## src/rtl/regbus_pkg.sv

```systemverilog
// regbus_pkg: shared definitions for the register-bus arbiter.
//   ADDR_W / DATA_W  : register address and data widths
//   ENTRY_W          : debug FIFO entry width ({addr, wdata})
//   FIFO_DEPTH_DEF   : default debug write FIFO depth
//   STARVE_MAX_DEF   : default host grants allowed while debug writes wait
//   state_e          : access sequencer states
package regbus_pkg;

    localparam int unsigned ADDR_W         = 5;
    localparam int unsigned DATA_W         = 8;
    localparam int unsigned ENTRY_W        = ADDR_W + DATA_W;
    localparam int unsigned FIFO_DEPTH_DEF = 4;
    localparam int unsigned STARVE_MAX_DEF = 8;

    typedef enum logic [1:0] {
        ST_IDLE    = 2'd0,
        ST_ISSUE   = 2'd1,
        ST_CAPTURE = 2'd2
    } state_e;

endpackage

```

## src/rtl/regbus_fifo.sv

```systemverilog
// regbus_fifo: synchronous FIFO holding queued debug register writes.
//   clk_i, rst_i : clock, asynchronous active-high reset
//   push_i/din_i : write an entry (dropped when full unless a pop frees a slot)
//   pop_i        : consume the head entry (ignored when empty)
//   dout_o       : head entry
//   full_o       : registered full flag
//   empty_o      : registered empty flag
//   overflow_o   : push_i this cycle was dropped
module regbus_fifo
    import regbus_pkg::*;
#(
    parameter int unsigned DEPTH = FIFO_DEPTH_DEF,
    parameter int unsigned WIDTH = ENTRY_W
) (
    input  logic             clk_i,
    input  logic             rst_i,
    input  logic             push_i,
    input  logic [WIDTH-1:0] din_i,
    input  logic             pop_i,
    output logic [WIDTH-1:0] dout_o,
    output logic             full_o,
    output logic             empty_o,
    output logic             overflow_o
);

    localparam int unsigned PTR_W = $clog2(DEPTH);
    localparam int unsigned CNT_W = PTR_W + 1;

    logic [WIDTH-1:0] mem_q [DEPTH];
    logic [PTR_W-1:0] wptr_q, rptr_q;
    logic [CNT_W-1:0] count_q, count_d;
    logic             full_q, empty_q;
    logic             do_push, do_pop;

    // A pop in the same cycle frees the slot, so a push into a full FIFO
    // still succeeds when the head is being consumed.
    always_comb begin
        do_pop  = pop_i && !empty_q;
        do_push = push_i && (!full_q || do_pop);
        count_d = count_q + CNT_W'(do_push) - CNT_W'(do_pop);
    end

    assign overflow_o = push_i && !do_push;
    assign dout_o     = mem_q[rptr_q];
    assign full_o     = full_q;
    assign empty_o    = empty_q;

    always_ff @(posedge clk_i or posedge rst_i) begin
        if (rst_i) begin
            wptr_q  <= '0;
            rptr_q  <= '0;
            count_q <= '0;
            full_q  <= 1'b0;
            empty_q <= 1'b1;
        end else begin
            // Power-of-two depth: pointers wrap naturally at PTR_W bits.
            if (do_push) wptr_q <= wptr_q + PTR_W'(1);
            if (do_pop)  rptr_q <= rptr_q + PTR_W'(1);
            count_q <= count_d;
            full_q  <= (count_d == CNT_W'(DEPTH));
            empty_q <= (count_d == '0);
        end
    end

    always_ff @(posedge clk_i) begin
        if (do_push) mem_q[wptr_q] <= din_i;
    end

endmodule

```

## src/rtl/regbus_arbiter.sv

```systemverilog
// regbus_arbiter: shares the register-file access port between the host
// bus and the SPI debug write path.
//   clk25, reset         : clock, asynchronous active-high reset
//   host_req/wr/addr/wdata: one-cycle host request, held in a one-entry slot
//   host_busy            : request pending or being issued
//   host_ack/host_rdata  : completion pulse and read data (CAPTURE cycle)
//   host_err             : sticky, request arrived while busy
//   dbg_wr/addr/wdata    : debug write pushed into the FIFO
//   dbg_ovf              : sticky, debug write dropped on a full FIFO
//   reg_strobe/wr/addr/wdata : registered access to the register file
//   reg_rdata            : register read data, valid the cycle after the strobe
module regbus_arbiter
    import regbus_pkg::*;
#(
    parameter int unsigned FIFO_DEPTH = FIFO_DEPTH_DEF,
    parameter int unsigned STARVE_MAX = STARVE_MAX_DEF
) (
    input  logic              clk25,
    input  logic              reset,
    input  logic              host_req,
    input  logic              host_wr,
    input  logic [ADDR_W-1:0] host_addr,
    input  logic [DATA_W-1:0] host_wdata,
    output logic              host_busy,
    output logic              host_ack,
    output logic [DATA_W-1:0] host_rdata,
    output logic              host_err,
    input  logic              dbg_wr,
    input  logic [ADDR_W-1:0] dbg_addr,
    input  logic [DATA_W-1:0] dbg_wdata,
    output logic              dbg_ovf,
    output logic              reg_strobe,
    output logic              reg_wr,
    output logic [ADDR_W-1:0] reg_addr,
    output logic [DATA_W-1:0] reg_wdata,
    input  logic [DATA_W-1:0] reg_rdata
);

    localparam int unsigned STARVE_W = $clog2(STARVE_MAX + 1);

    state_e              state_q;
    logic                cur_host_q;
    logic                cur_rd_q;
    logic                reg_strobe_q, reg_wr_q;
    logic [ADDR_W-1:0]   reg_addr_q;
    logic [DATA_W-1:0]   reg_wdata_q;

    logic                pend_vld_q, pend_wr_q;
    logic [ADDR_W-1:0]   pend_addr_q;
    logic [DATA_W-1:0]   pend_wdata_q;

    logic [STARVE_W-1:0] starve_q;
    logic                host_err_q, dbg_ovf_q;

    logic [ENTRY_W-1:0]  fifo_dout;
    logic                fifo_full, fifo_empty, fifo_ovf;

    logic                host_accept, host_want, decide, starved;
    logic                grant_host, grant_dbg;
    logic                sel_wr;
    logic [ADDR_W-1:0]   sel_addr;
    logic [DATA_W-1:0]   sel_wdata;

    regbus_fifo #(
        .DEPTH (FIFO_DEPTH),
        .WIDTH (ENTRY_W)
    ) u_fifo (
        .clk_i      (clk25),
        .rst_i      (reset),
        .push_i     (dbg_wr),
        .din_i      ({dbg_addr, dbg_wdata}),
        .pop_i      (grant_dbg),
        .dout_o     (fifo_dout),
        .full_o     (fifo_full),
        .empty_o    (fifo_empty),
        .overflow_o (fifo_ovf)
    );

    // The host transfer counts as busy until its ACK cycle, so a host that
    // re-requests on the ACK cycle keeps the port at one access per 2 cycles.
    assign host_busy = pend_vld_q || (state_q == ST_ISSUE && cur_host_q);

    always_comb begin
        host_accept = host_req && !host_busy;
        host_want   = pend_vld_q || host_accept;
        sel_wr      = pend_vld_q ? pend_wr_q    : host_wr;
        sel_addr    = pend_vld_q ? pend_addr_q  : host_addr;
        sel_wdata   = pend_vld_q ? pend_wdata_q : host_wdata;
        decide      = (state_q == ST_IDLE) || (state_q == ST_CAPTURE);
        starved     = (starve_q == STARVE_W'(STARVE_MAX)) && !fifo_empty;
        grant_host  = decide && host_want && !starved;
        grant_dbg   = decide && !fifo_empty && !grant_host;
    end

    assign host_ack   = (state_q == ST_CAPTURE) && cur_host_q;
    assign host_rdata = (host_ack && cur_rd_q) ? reg_rdata : '0;
    assign host_err   = host_err_q;
    assign dbg_ovf    = dbg_ovf_q;
    assign reg_strobe = reg_strobe_q;
    assign reg_wr     = reg_wr_q;
    assign reg_addr   = reg_addr_q;
    assign reg_wdata  = reg_wdata_q;

    always_ff @(posedge clk25 or posedge reset) begin
        if (reset) begin
            state_q      <= ST_IDLE;
            cur_host_q   <= 1'b0;
            cur_rd_q     <= 1'b0;
            reg_strobe_q <= 1'b0;
            reg_wr_q     <= 1'b0;
            reg_addr_q   <= '0;
            reg_wdata_q  <= '0;
        end else begin
            reg_strobe_q <= 1'b0;
            reg_wr_q     <= 1'b0;
            reg_addr_q   <= '0;
            reg_wdata_q  <= '0;
            unique case (state_q)
                ST_IDLE, ST_CAPTURE: begin
                    if (grant_host) begin
                        state_q      <= ST_ISSUE;
                        cur_host_q   <= 1'b1;
                        cur_rd_q     <= !sel_wr;
                        reg_strobe_q <= 1'b1;
                        reg_wr_q     <= sel_wr;
                        reg_addr_q   <= sel_addr;
                        reg_wdata_q  <= sel_wdata;
                    end else if (grant_dbg) begin
                        state_q      <= ST_ISSUE;
                        cur_host_q   <= 1'b0;
                        cur_rd_q     <= 1'b0;
                        reg_strobe_q <= 1'b1;
                        reg_wr_q     <= 1'b1;
                        reg_addr_q   <= fifo_dout[ENTRY_W-1:DATA_W];
                        reg_wdata_q  <= fifo_dout[DATA_W-1:0];
                    end else begin
                        state_q    <= ST_IDLE;
                        cur_host_q <= 1'b0;
                        cur_rd_q   <= 1'b0;
                    end
                end
                ST_ISSUE: state_q <= ST_CAPTURE;
                default:  state_q <= ST_IDLE;
            endcase
        end
    end

    // A request granted in its own arrival cycle bypasses the pending slot.
    always_ff @(posedge clk25 or posedge reset) begin
        if (reset) begin
            pend_vld_q   <= 1'b0;
            pend_wr_q    <= 1'b0;
            pend_addr_q  <= '0;
            pend_wdata_q <= '0;
        end else if (grant_host) begin
            pend_vld_q <= 1'b0;
        end else if (host_accept) begin
            pend_vld_q   <= 1'b1;
            pend_wr_q    <= host_wr;
            pend_addr_q  <= host_addr;
            pend_wdata_q <= host_wdata;
        end
    end

    always_ff @(posedge clk25 or posedge reset) begin
        if (reset) begin
            starve_q <= '0;
        end else if (fifo_empty || grant_dbg) begin
            starve_q <= '0;
        end else if (grant_host && starve_q != STARVE_W'(STARVE_MAX)) begin
            starve_q <= starve_q + STARVE_W'(1);
        end
    end

    always_ff @(posedge clk25 or posedge reset) begin
        if (reset) begin
            host_err_q <= 1'b0;
            dbg_ovf_q  <= 1'b0;
        end else begin
            if (host_req && host_busy) host_err_q <= 1'b1;
            if (fifo_ovf)              dbg_ovf_q  <= 1'b1;
        end
    end

endmodule

```

## config.mk

```make
export PLATFORM = asap7
export DESIGN_NAME = regbus_arbiter
export DESIGN_NICKNAME = d
export VERILOG_FILES = /design/src/rtl/regbus_pkg.sv /design/src/rtl/regbus_fifo.sv /design/src/rtl/regbus_arbiter.sv
export SDC_FILE = /design/constraint.sdc
export NUM_CORES = 1
export LEC_CHECK = 0
export ABC_CLOCK_PERIOD_IN_PS = 500
export BUFFER_PORTS_ARGS = -buffer_cell BUFx2_ASAP7_75t_R
export CAP_MARGIN = 10
export CORE_MARGIN = 2
export CORE_UTILIZATION = 59
export CORNER = BC
export DETAILED_ROUTE_END_ITERATION = 6
export PLACE_DENSITY_LB_ADDON = 0.2
export SETUP_SLACK_MARGIN = 2.0
export SLEW_MARGIN = 10
export SYNTH_ARGS = -nofsm -noshare
export SYNTH_HDL_FRONTEND = slang
export SYNTH_HIERARCHICAL = 1
export SYNTH_MINIMUM_KEEP_SIZE = 0
export SYNTH_SLANG_ARGS = --single-unit
```

## constraint.sdc

```tcl
# times in ps, capacitances in fF
create_clock -name clk25 -period 500 [get_ports clk25]
set_clock_uncertainty 15 [all_clocks]
set_input_delay 25 -clock clk25 [delete_from_list [all_inputs] [get_ports clk25]]
set_output_delay 25 -clock clk25 [all_outputs]
set_load 0.5 [all_outputs]
```

# Yosys cells after proc, flatten, opt, wreduce, memory -nomap -nowiden
# Memory sizes are Yosys's and may differ from the RTL's.
# Cells that the tools add are included.
[op_classes]
n_bitwise = 1
eq_ne = 5
mux = 26
addsub = 5
reduce_logical = 32
[op_table]
columns = ["cell", "count"]
rows = [
  ["2-to-1 mux 8 bit", 5],
  ["2-to-1 mux 5 bit", 4],
  ["logical AND 1 bit", 14],
  ["2-to-1 mux 1 bit", 14],
  ["2-to-1 mux 4 bit", 2],
  ["logical NOT 1 bit", 7],
  ["logical OR 1 bit", 5],
  ["adder 2 x 1 -> 2 bit (second input constant)", 2],
  ["adder 4 x 1 -> 4 bit (second input constant)", 1],
  ["equality test 4 bit (second input constant)", 1],
  ["inequality test 4 bit (second input constant)", 1],
  ["one-hot mux 2 bit (2 select lines)", 1],
  ["nonzero test 2 bit", 2],
  ["adder 3 x 1 -> 3 bit", 1],
  ["equality test 3 bit (second input constant)", 1],
  ["logical NOT 3 bit", 1],
  ["subtractor 3 x 1 -> 3 bit", 1],
  ["equality test 2 x 1 -> 1 bit (second input constant)", 1],
  ["equality test 2 bit (second input constant)", 1],
  ["logical NOT 2 bit", 1],
  ["AND reduction 2 bit", 1],
  ["OR reduction 2 bit", 1],
  ["NOT 1 bit", 1],
]
[word_totals]
elab_cells = 89
in_bits = 39
out_inout_bits = 27
n_memories = 1
ramBits = 52
register_bits = 49
[memory_table]
columns = ["name", "words", "width", "read_ports", "rd_clocked_by_memory_dff", "wr", "line", "source"]
rows = [
  ["u_fifo.mem_q", 4, 13, 1, 0, 1, "regbus_fifo.sv:29", "logic [WIDTH-1:0] mem_q [DEPTH];"],
]

# Depth between registers and ports, before layout
# Gate-level depths: netlist of run 1.
[logic_depth]
depth_word = 16
mapped_depth = 14
ltp_nobuf = 12

# Hierarchy
# The synthesis of run 1 kept the hierarchy.
[modules_own_cells]
columns = ["module", "area_per_inst_um2", "seq_area_each_um2", "n_inst", "cells_per_inst"]
rows = [
  ["regbus_fifo", 41.859, 18.575, 1, 315],
  ["regbus_arbiter", 30.006, 14.784, 1, 219],
]

# Worst setup path before layout of run 1
# Ideal clock, no wire load.
[synth_path]
path_type = "reg2reg"
startpoint = "reg u_fifo.empty_q (netlist: u_fifo/empty_o)"
endpoint = "reg u_fifo.empty_q (netlist: u_fifo/empty_o)"
path_stages_with_launch = 15
setup_ps = 14.9
n_path_buf = 2
t_arrival_ps = 311.5
slack_ps = 158.6
period_less_slack_ps = 341.4
required_time_ps = 470.1
path_cell_list = "DFFASRHQNx1 INVx1 NOR2x1 AO221x2 BUFx6f AND2x2 NAND2x1 OR2x2 BUFx6f AOI21x1 FAx1 XNOR2x2 XNOR2x2 NOR2x1 AND3x1"
[synth_via]
elab_chain_cells = 12
word_cells_on_any_way = 13
cone_classes = "add/sub (2); reduce/logical (11)"
[synth_lines]
columns = ["element", "line", "source"]
rows = [
  ["start, declared", "regbus_fifo.sv:32", "logic full_q, empty_q;"],
  ["start signal, assigned", "regbus_fifo.sv:61", "empty_q <= (count_d == '0);"],
  ["logical NOT 1 bit (*)", "regbus_arbiter.sv:90, regbus_arbiter.sv:92", ""],
  ["logical AND 1 bit", "regbus_arbiter.sv:90", "starved = (starve_q == STARVE_W'(STARVE_MAX)) && !fifo_empty;"],
  ["logical NOT 1 bit", "regbus_arbiter.sv:91", "grant_host = decide && host_want && !starved;"],
  ["logical AND 1 bit", "regbus_arbiter.sv:91", ""],
  ["logical NOT 1 bit", "regbus_arbiter.sv:92", "grant_dbg = decide && !fifo_empty && !grant_host;"],
  ["logical AND 1 bit (*)", "regbus_arbiter.sv:92", ""],
  ["named net grant_dbg", "regbus_arbiter.sv:59", "logic grant_host, grant_dbg;"],
  ["logical AND 1 bit (*)", "regbus_fifo.sv:38", "do_pop = pop_i && !empty_q;"],
  ["logical OR 1 bit", "regbus_fifo.sv:39", "do_push = push_i && (!full_q || do_pop);"],
  ["logical AND 1 bit", "regbus_fifo.sv:39", ""],
  ["adder 3 x 1 -> 3 bit", "regbus_fifo.sv:40", "count_d = count_q + CNT_W'(do_push) - CNT_W'(do_pop);"],
  ["subtractor 3 x 1 -> 3 bit (*)", "regbus_fifo.sv:40", ""],
  ["named net u_fifo.count_d[2]", "regbus_fifo.sv:31", "logic [CNT_W-1:0] count_q, count_d;"],
  ["logical NOT 3 bit (*)", "regbus_fifo.sv:61", ""],
]
# Mark *: on every way through the listed nets, which the timed path passes. The rest lies on a longest branch.
# A chain may end at the register's enable or synchronous reset.

# Worst setup path after layout of run 1
[layout_path]
startpoint = "reg pend_vld_q"
endpoint = "mem u_fifo/mem_q[1][4] (netlist name)"
[layout_via]
elab_chain_cells = 13
[layout_lines]
columns = ["element", "line", "source"]
rows = [
  ["start, declared", "regbus_arbiter.sv:48", "logic pend_vld_q, pend_wr_q;"],
  ["start signal, assigned", "regbus_arbiter.sv:151", "pend_vld_q <= 1'b0;"],
  ["start signal, assigned", "regbus_arbiter.sv:156", "pend_vld_q <= 1'b0;"],
  ["start signal, assigned", "regbus_arbiter.sv:158", "pend_vld_q <= 1'b1;"],
  ["logical OR 1 bit", "regbus_arbiter.sv:81", "assign host_busy = pend_vld_q || (state_q == ST_ISSUE && cur_host_q);"],
  ["logical NOT 1 bit", "regbus_arbiter.sv:84", "host_accept = host_req && !host_busy;"],
  ["logical AND 1 bit", "regbus_arbiter.sv:84", ""],
  ["logical OR 1 bit (*)", "regbus_arbiter.sv:85", "host_want = pend_vld_q || host_accept;"],
  ["logical AND 1 bit (*) (2 in series)", "regbus_arbiter.sv:91", ""],
  ["logical NOT 1 bit (*)", "regbus_arbiter.sv:92", ""],
  ["logical AND 1 bit (*)", "regbus_arbiter.sv:92", ""],
  ["named net grant_dbg", "regbus_arbiter.sv:59", ""],
  ["logical AND 1 bit (*)", "regbus_fifo.sv:38", ""],
  ["logical OR 1 bit (*)", "regbus_fifo.sv:39", ""],
  ["logical AND 1 bit (*)", "regbus_fifo.sv:39", ""],
  ["2-to-1 mux 1 bit (*)", "regbus_fifo.sv:66", "if (do_push) mem_q[wptr_q] <= din_i;"],
  ["2-to-1 mux 1 bit (not written as such) (*)", "regbus_fifo.sv:66", ""],
  ["end, declared", "regbus_fifo.sv:29", ""],
]
# Marked as above.

==> flow_summary.toml, run 1 <==
[route]
drtIter0Drc = 142
drc_errors = 0
dr.pass1.iters = 3
via_per_inst = 6.26
wl_m4_um = 104
wl_per_cell_um = 1.70
vias = 5039
antenna_left = 0
m3_length_um = 656
drt-m2-wl_um = 573
drt-total-wl_um = 1370

[floorplan]
design.core.area_um2 = 118
die_x_um = 15.0
fp-row-count = 40
initial_core_util_pct = 60.7
die_y_um = 15.0
ioPinCount = 66
die_area_um2 = 226

[placement]
place_ws_ps = 127
gp_congestion = 0.537
io_buffer_count = 65
dp_hpwl_um = 884

[pwr]
power_density_nw_per_um2 = 18900
p_leak_nw = 45.7
peakVddDrop_mv = 9.71

[grt]
grt-busiest-layer = "M2"
grt_max_degree = 40
grt_pass1_wl_um = 2220
m2_usage_pct = 17.5
use_m4_pct = 1.57
grt_overflow_total = 0
grt.total_usage_pct = 7.21
grt_pass1_vias = 4653
grt_use_m3_pct = 14.0

[clock_tree]
cts_resized = 0
numCtsBuffers = 9
post-cts-setup-buffer-count = 0
path_clk_slew_ps = 22
cts_tree = "built"
htree_levels = 3
clock_path_buffers = 2
cts_sinks = 100
clkLatencyLatePin_ps = 51
hold_buffers = 96
cts_root_buf = "BUFx4"

[critical_path]
slowest_stage = "AND4x1"
end_kind = "flip-flop"
crit_cells = 7
cp_slowest_stage_delay_ps = 91
startpoint_type = "flip-flop"
cp_top_family = "simple AND/OR/NAND/NOR gates"
crit_type = "flip-flop to flip-flop"
cp_cell_sequence = "AO221x2 -> AND2x2 -> AO21x2 -> AND4x1 -> NOR2x1 -> AO21x1 -> BUFx2"
crit_required_ps = 535
cp_max_fo = 32
worstRegToRegCells = 7
worst-path-buf-inv = 1
crit_arrival_ps = 414

[layout]
area_growth_pct = 19.3
diodes = 0
fin_nets = 760
mostFrequentLayoutCells = "163 x BUFx2, 89 x AO21x1, 72 x INVx1"
drive_gt1_share_pct = 39.3
final_common_cell = "BUFx2"

[run_status]
status = "complete, no violations"

[hold_path]
hold_depth = 4
min_path_type = "input port to flip-flop"

[sta]
hold_viol_final = 0
layout_setup_ws_ps = 121
worst_pin_slew_ps = 254
slew_viol_final = 0
finalSetupViolCount = 0
post-route-period-util_pct = 75.7
fin_setup_tns_ps = 0
final.min_clock_period_ps = 379
relSlewSlack_pct = 20.7
max_freq_mhz = 2640
rsz0062_at_grt = "false"

[synthesis]
postSynthAreaPerCell_um2 = 0.135
synth_warnings = 33
synth_cells = 533
synthesis.area_um2 = 71.8

[flow_run]
cap_viol_max_count = 0
[final timing paths]
kind	from	endpoint	slack, ps
min in group asynchronous	reset	u_fifo/empty_o$_DFF_PP1_	6
max in group asynchronous	reset	reg_addr[0]$_DFF_PP0_	365
hold / removal	dbg_wdata[0]	u_fifo/mem_q[3][0]$_DFFE_PP_	2
setup reg to reg	pend_vld_q$_DFFE_PP0P_	u_fifo/mem_q[1][4]$_DFFE_PP_	121
hold reg to reg	cur_rd_q$_DFFE_PP0P_	cur_rd_q$_DFFE_PP0P_	24
setup / recovery	pend_vld_q$_DFFE_PP0P_	u_fifo/mem_q[1][4]$_DFFE_PP_	121
[state kept, by name, summed over array words and instances (netlist names), 2 cells and up]
signal / flops
reg_addr: 5
u_fifo/rptr_q: 2
starve_q: 4
u_fifo/wptr_q: 2
pend_addr_q: 5
u_fifo/mem_q: 52
reg_wdata: 8
u_fifo/count_q: 3
pend_wdata_q: 8
[area by class of cell]
cell class / instances / area (um2)
clock buffers: 11 / 1.39
clock inverters: 5 / 0.423
fillers: 590 / 32.7
inverters: 74 / 3.35
multi-input cells: 323 / 30.7
flip-flops and latches: 100 / 33.4
well taps: 80 / 2.33
tie cells: 48 / 2.10
repair buffers: 164 / 12.0
[worst register-to-register path, stage by stage, from the launching register on]
cell         delay [ps]
DFFASRHQNx1          82
AO221x2              77
AND2x2               31
AO21x2               21
AND4x1               92
NOR2x1               28
AO21x1               20
BUFx2                14
[where the power goes]
group	switching [mW]	total, mW	internal (mW)
Sequential	0.120	0.660	0.540
Combinational	0.334	0.774	0.440
Clock	0.105	0.181	0.0767
Total	0.559	1.62	1.06
[routing by layer]
layer	up-vias	part of all wire (%)
M1	2042	-
M2	2681	42
M3	288	48
M4	28	7.6
M5	0	2.6
M6	0	0
M7	-	0
[through the flow]
step	power (mW)	hold WS, ps	instances	util [%]	instance area [um2]
after global routing	1.67	0.0763	805	72.4	85.7
after CTS	1.61	0.220	803	72.2	85.5
final	1.62	1.67	805	72.4	85.7
after detailed placement	1.38	24.3	691	64.8	76.7
after floorplan	1.34	7.10	579	-	73.8
after global placement	1.37	23.5	691	64.8	76.7
(Power assumes the default switching activity.)
==> run 2: changes to the inputs <==
ABC_CLOCK_PERIOD_IN_PS = 360   (was 500)
clock period = 360 ps   (was 500 ps; I/O delays follow)
==> flow_summary.toml, run 2 (synthesis results as in run 1) <==
[sta]
relSlewSlack_pct = 22.6
worst_pin_slew_ps = 248
final.min_clock_period_ps = 327
post-route-period-util_pct = 90.8
rsz0062_at_grt = "false"
hold_viol_final = 0
fin_setup_tns_ps = 0
finalSetupViolCount = 0
hold_slack_ps = 2.42
max_freq_mhz = 3060
slew_viol_final = 0

[grt]
grt_pass1_wl_um = 2270
grt_overflow_total = 0
grt.total_usage_pct = 7.32
grt_pass1_vias = 4731
grt_max_degree = 40

[critical_path]
r2r_start = "u_fifo/empty_o$_DFF_PP1_"
cp_top_family = "simple AND/OR/NAND/NOR gates"
crit_type = "flip-flop to flip-flop"
cp_max_fo = 4
worst-path-buf-inv = 1
slowest_stage = "DFFASRHQNx1"
crit_required_ps = 383
startpoint_type = "flip-flop"
crit_cells = 12
reg2reg_slack_ps = 33
end_kind = "flip-flop"
crit_path_end = "u_fifo/empty_o$_DFF_PP1_"
worstReg2RegEnd = "u_fifo/empty_o$_DFF_PP1_"
cp_cell_sequence = "INVx1 -> NOR2x1 -> AO221x2 -> AND2x2 -> NAND2x1 -> OR2x2 -> AOI21x1 -> FAx1 -> XNOR2x2 -> XNOR2x2 -> NOR2x1 -> AND3x1"
worstRegToRegCells = 12
crit_arrival_ps = 349
critical_path.startpoint = "u_fifo/empty_o$_DFF_PP1_"
cp_slowest_stage_delay_ps = 54

[placement]
dp_hpwl_um = 899
io_buffer_count = 65
gp_congestion = 0.543
placed_cells = 701

[route]
vias = 5079
drt-total-wl_um = 1360
wl_per_cell_um = 1.66
antenna_left = 0
drtIter0Drc = 63
via_per_inst = 6.19
dr.pass1.iters = 3
drc_errors = 0

[clock_tree]
cts_sinks = 100
post-cts-setup-buffer-count = 0
clock_path_buffers = 2
clkLatencyLatePin_ps = 49
htree_levels = 3
path_clk_slew_ps = 21
cts_resized = 0
cts_root_buf = "BUFx4"
cts_tree = "built"
numCtsBuffers = 9
hold_buffers = 103

[layout]
fin_nets = 775
diodes = 0
drive_gt1_share_pct = 40.5
largest_register_ffs = 52
mostFrequentLayoutCells = "169 x BUFx2, 89 x AO21x1, 72 x INVx1"
final_common_cell = "BUFx2"
num-fill-cells = 609
area_growth_pct = 21.3
regMostFlops = "u_fifo/mem_q"
fin_cells = 820
final_core_util_pct = 73.6

[floorplan]
initial_core_util_pct = 60.7
ioPinCount = 66
fp-row-count = 40
die_y_um = 15.0
die_area_um2 = 226
die_x_um = 15.0
design.core.area_um2 = 118

[pwr]
total_power_mw = 2.27
power_density_nw_per_um2 = 26100
p_clk_share_pct = 11.4
sequentialPowerShare_pct = 39.3
switchingPower_mw = 0.777
swShare_pct = 34.2
peakVddDrop_mv = 11.0
p_leak_nw = 47.1
intPower_mw = 1.50
comb_power_share_pct = 49.3

[hold_path]
min_path_type = "input port to flip-flop"

[run_status]
status = "complete, no violations"

[flow_run]
cap_viol_max_count = 0
==> run 2: cell count changes in the layout (fill, tap and decap cells not counted), sizes merged <==
cell	before	now
BUF	175	192
INV	79	77
==> run 2: final cells by class <==
cell class	count	area, um2	area share (%)
clock buffers	13	1.66	1.91
clock inverters	3	0.233	0.268
inverters	74	3.35	3.85
multi-input cells	323	30.7	35.3
flip-flops and latches	100	33.4	38.3
well taps	80	2.33	2.68
tie cells	48	2.10	2.41
repair buffers	179	13.3	15.3
==> run 2: worst min-delay path, delay by kind of cell <==
kind                   cells  cell delay [ps]
buffers and inverters      2               25
and+or+nand+nor            1               17
AOI/OAI and AO/OA          1               19
==> run 2: power by group through the flow <==
stage | sequential [mW] | clock [mW] | combinational, mW
after floorplan | 0.888 | 0 | 0.970
after global placement | 0.907 | 0 | 1.00
after detailed placement | 0.909 | 0 | 1.02
after CTS | 0.893 | 0.262 | 1.12
after global routing | 0.904 | 0.273 | 1.17
final | 0.893 | 0.259 | 1.12
==> run 2: metal layers <==
layer,track usage [%],routed length (um),part of all wire [%],vias up
M7,0,0,0,-
M3,14.6,654,48,284
M4,1.90,118,8.7,29
M6,0,0,0,0
M1,-,-,-,2072
M5,1.46,28,2.1,0
M2,17.6,564,41,2694
==> run 2: worst min path at each step <==
stage          startpoint  slack, ps                           end  cells past startpoint
3_3_place_gp        reset         17       u_fifo/full_o$_DFF_PP0_                      2
4_1_cts            dbg_wr        0.3  u_fifo/wptr_q[0]$_DFFE_PP0P_                      4
5_1_grt            dbg_wr        0.5  u_fifo/wptr_q[0]$_DFFE_PP0P_                      4
6_report         host_req          2          reg_strobe$_DFF_PP0_                      4
3_5_place_dp        reset         17   u_fifo/count_q[1]$_DFF_PP0_                      2
2_1_floorplan       reset        0.1   u_fifo/count_q[0]$_DFF_PP0_                      1
==> run 2: through the flow <==
step / setup WS [ps] / cell area (um2)
6_report: 33.3 / 87.1
5_1_grt: 26.4 / 87.1
4_1_cts: 34.6 / 87.1
3_5_place_dp: 36.2 / 77.7
3_3_place_gp: 41.2 / 77.7
2_1_floorplan: 18.6 / 73.8
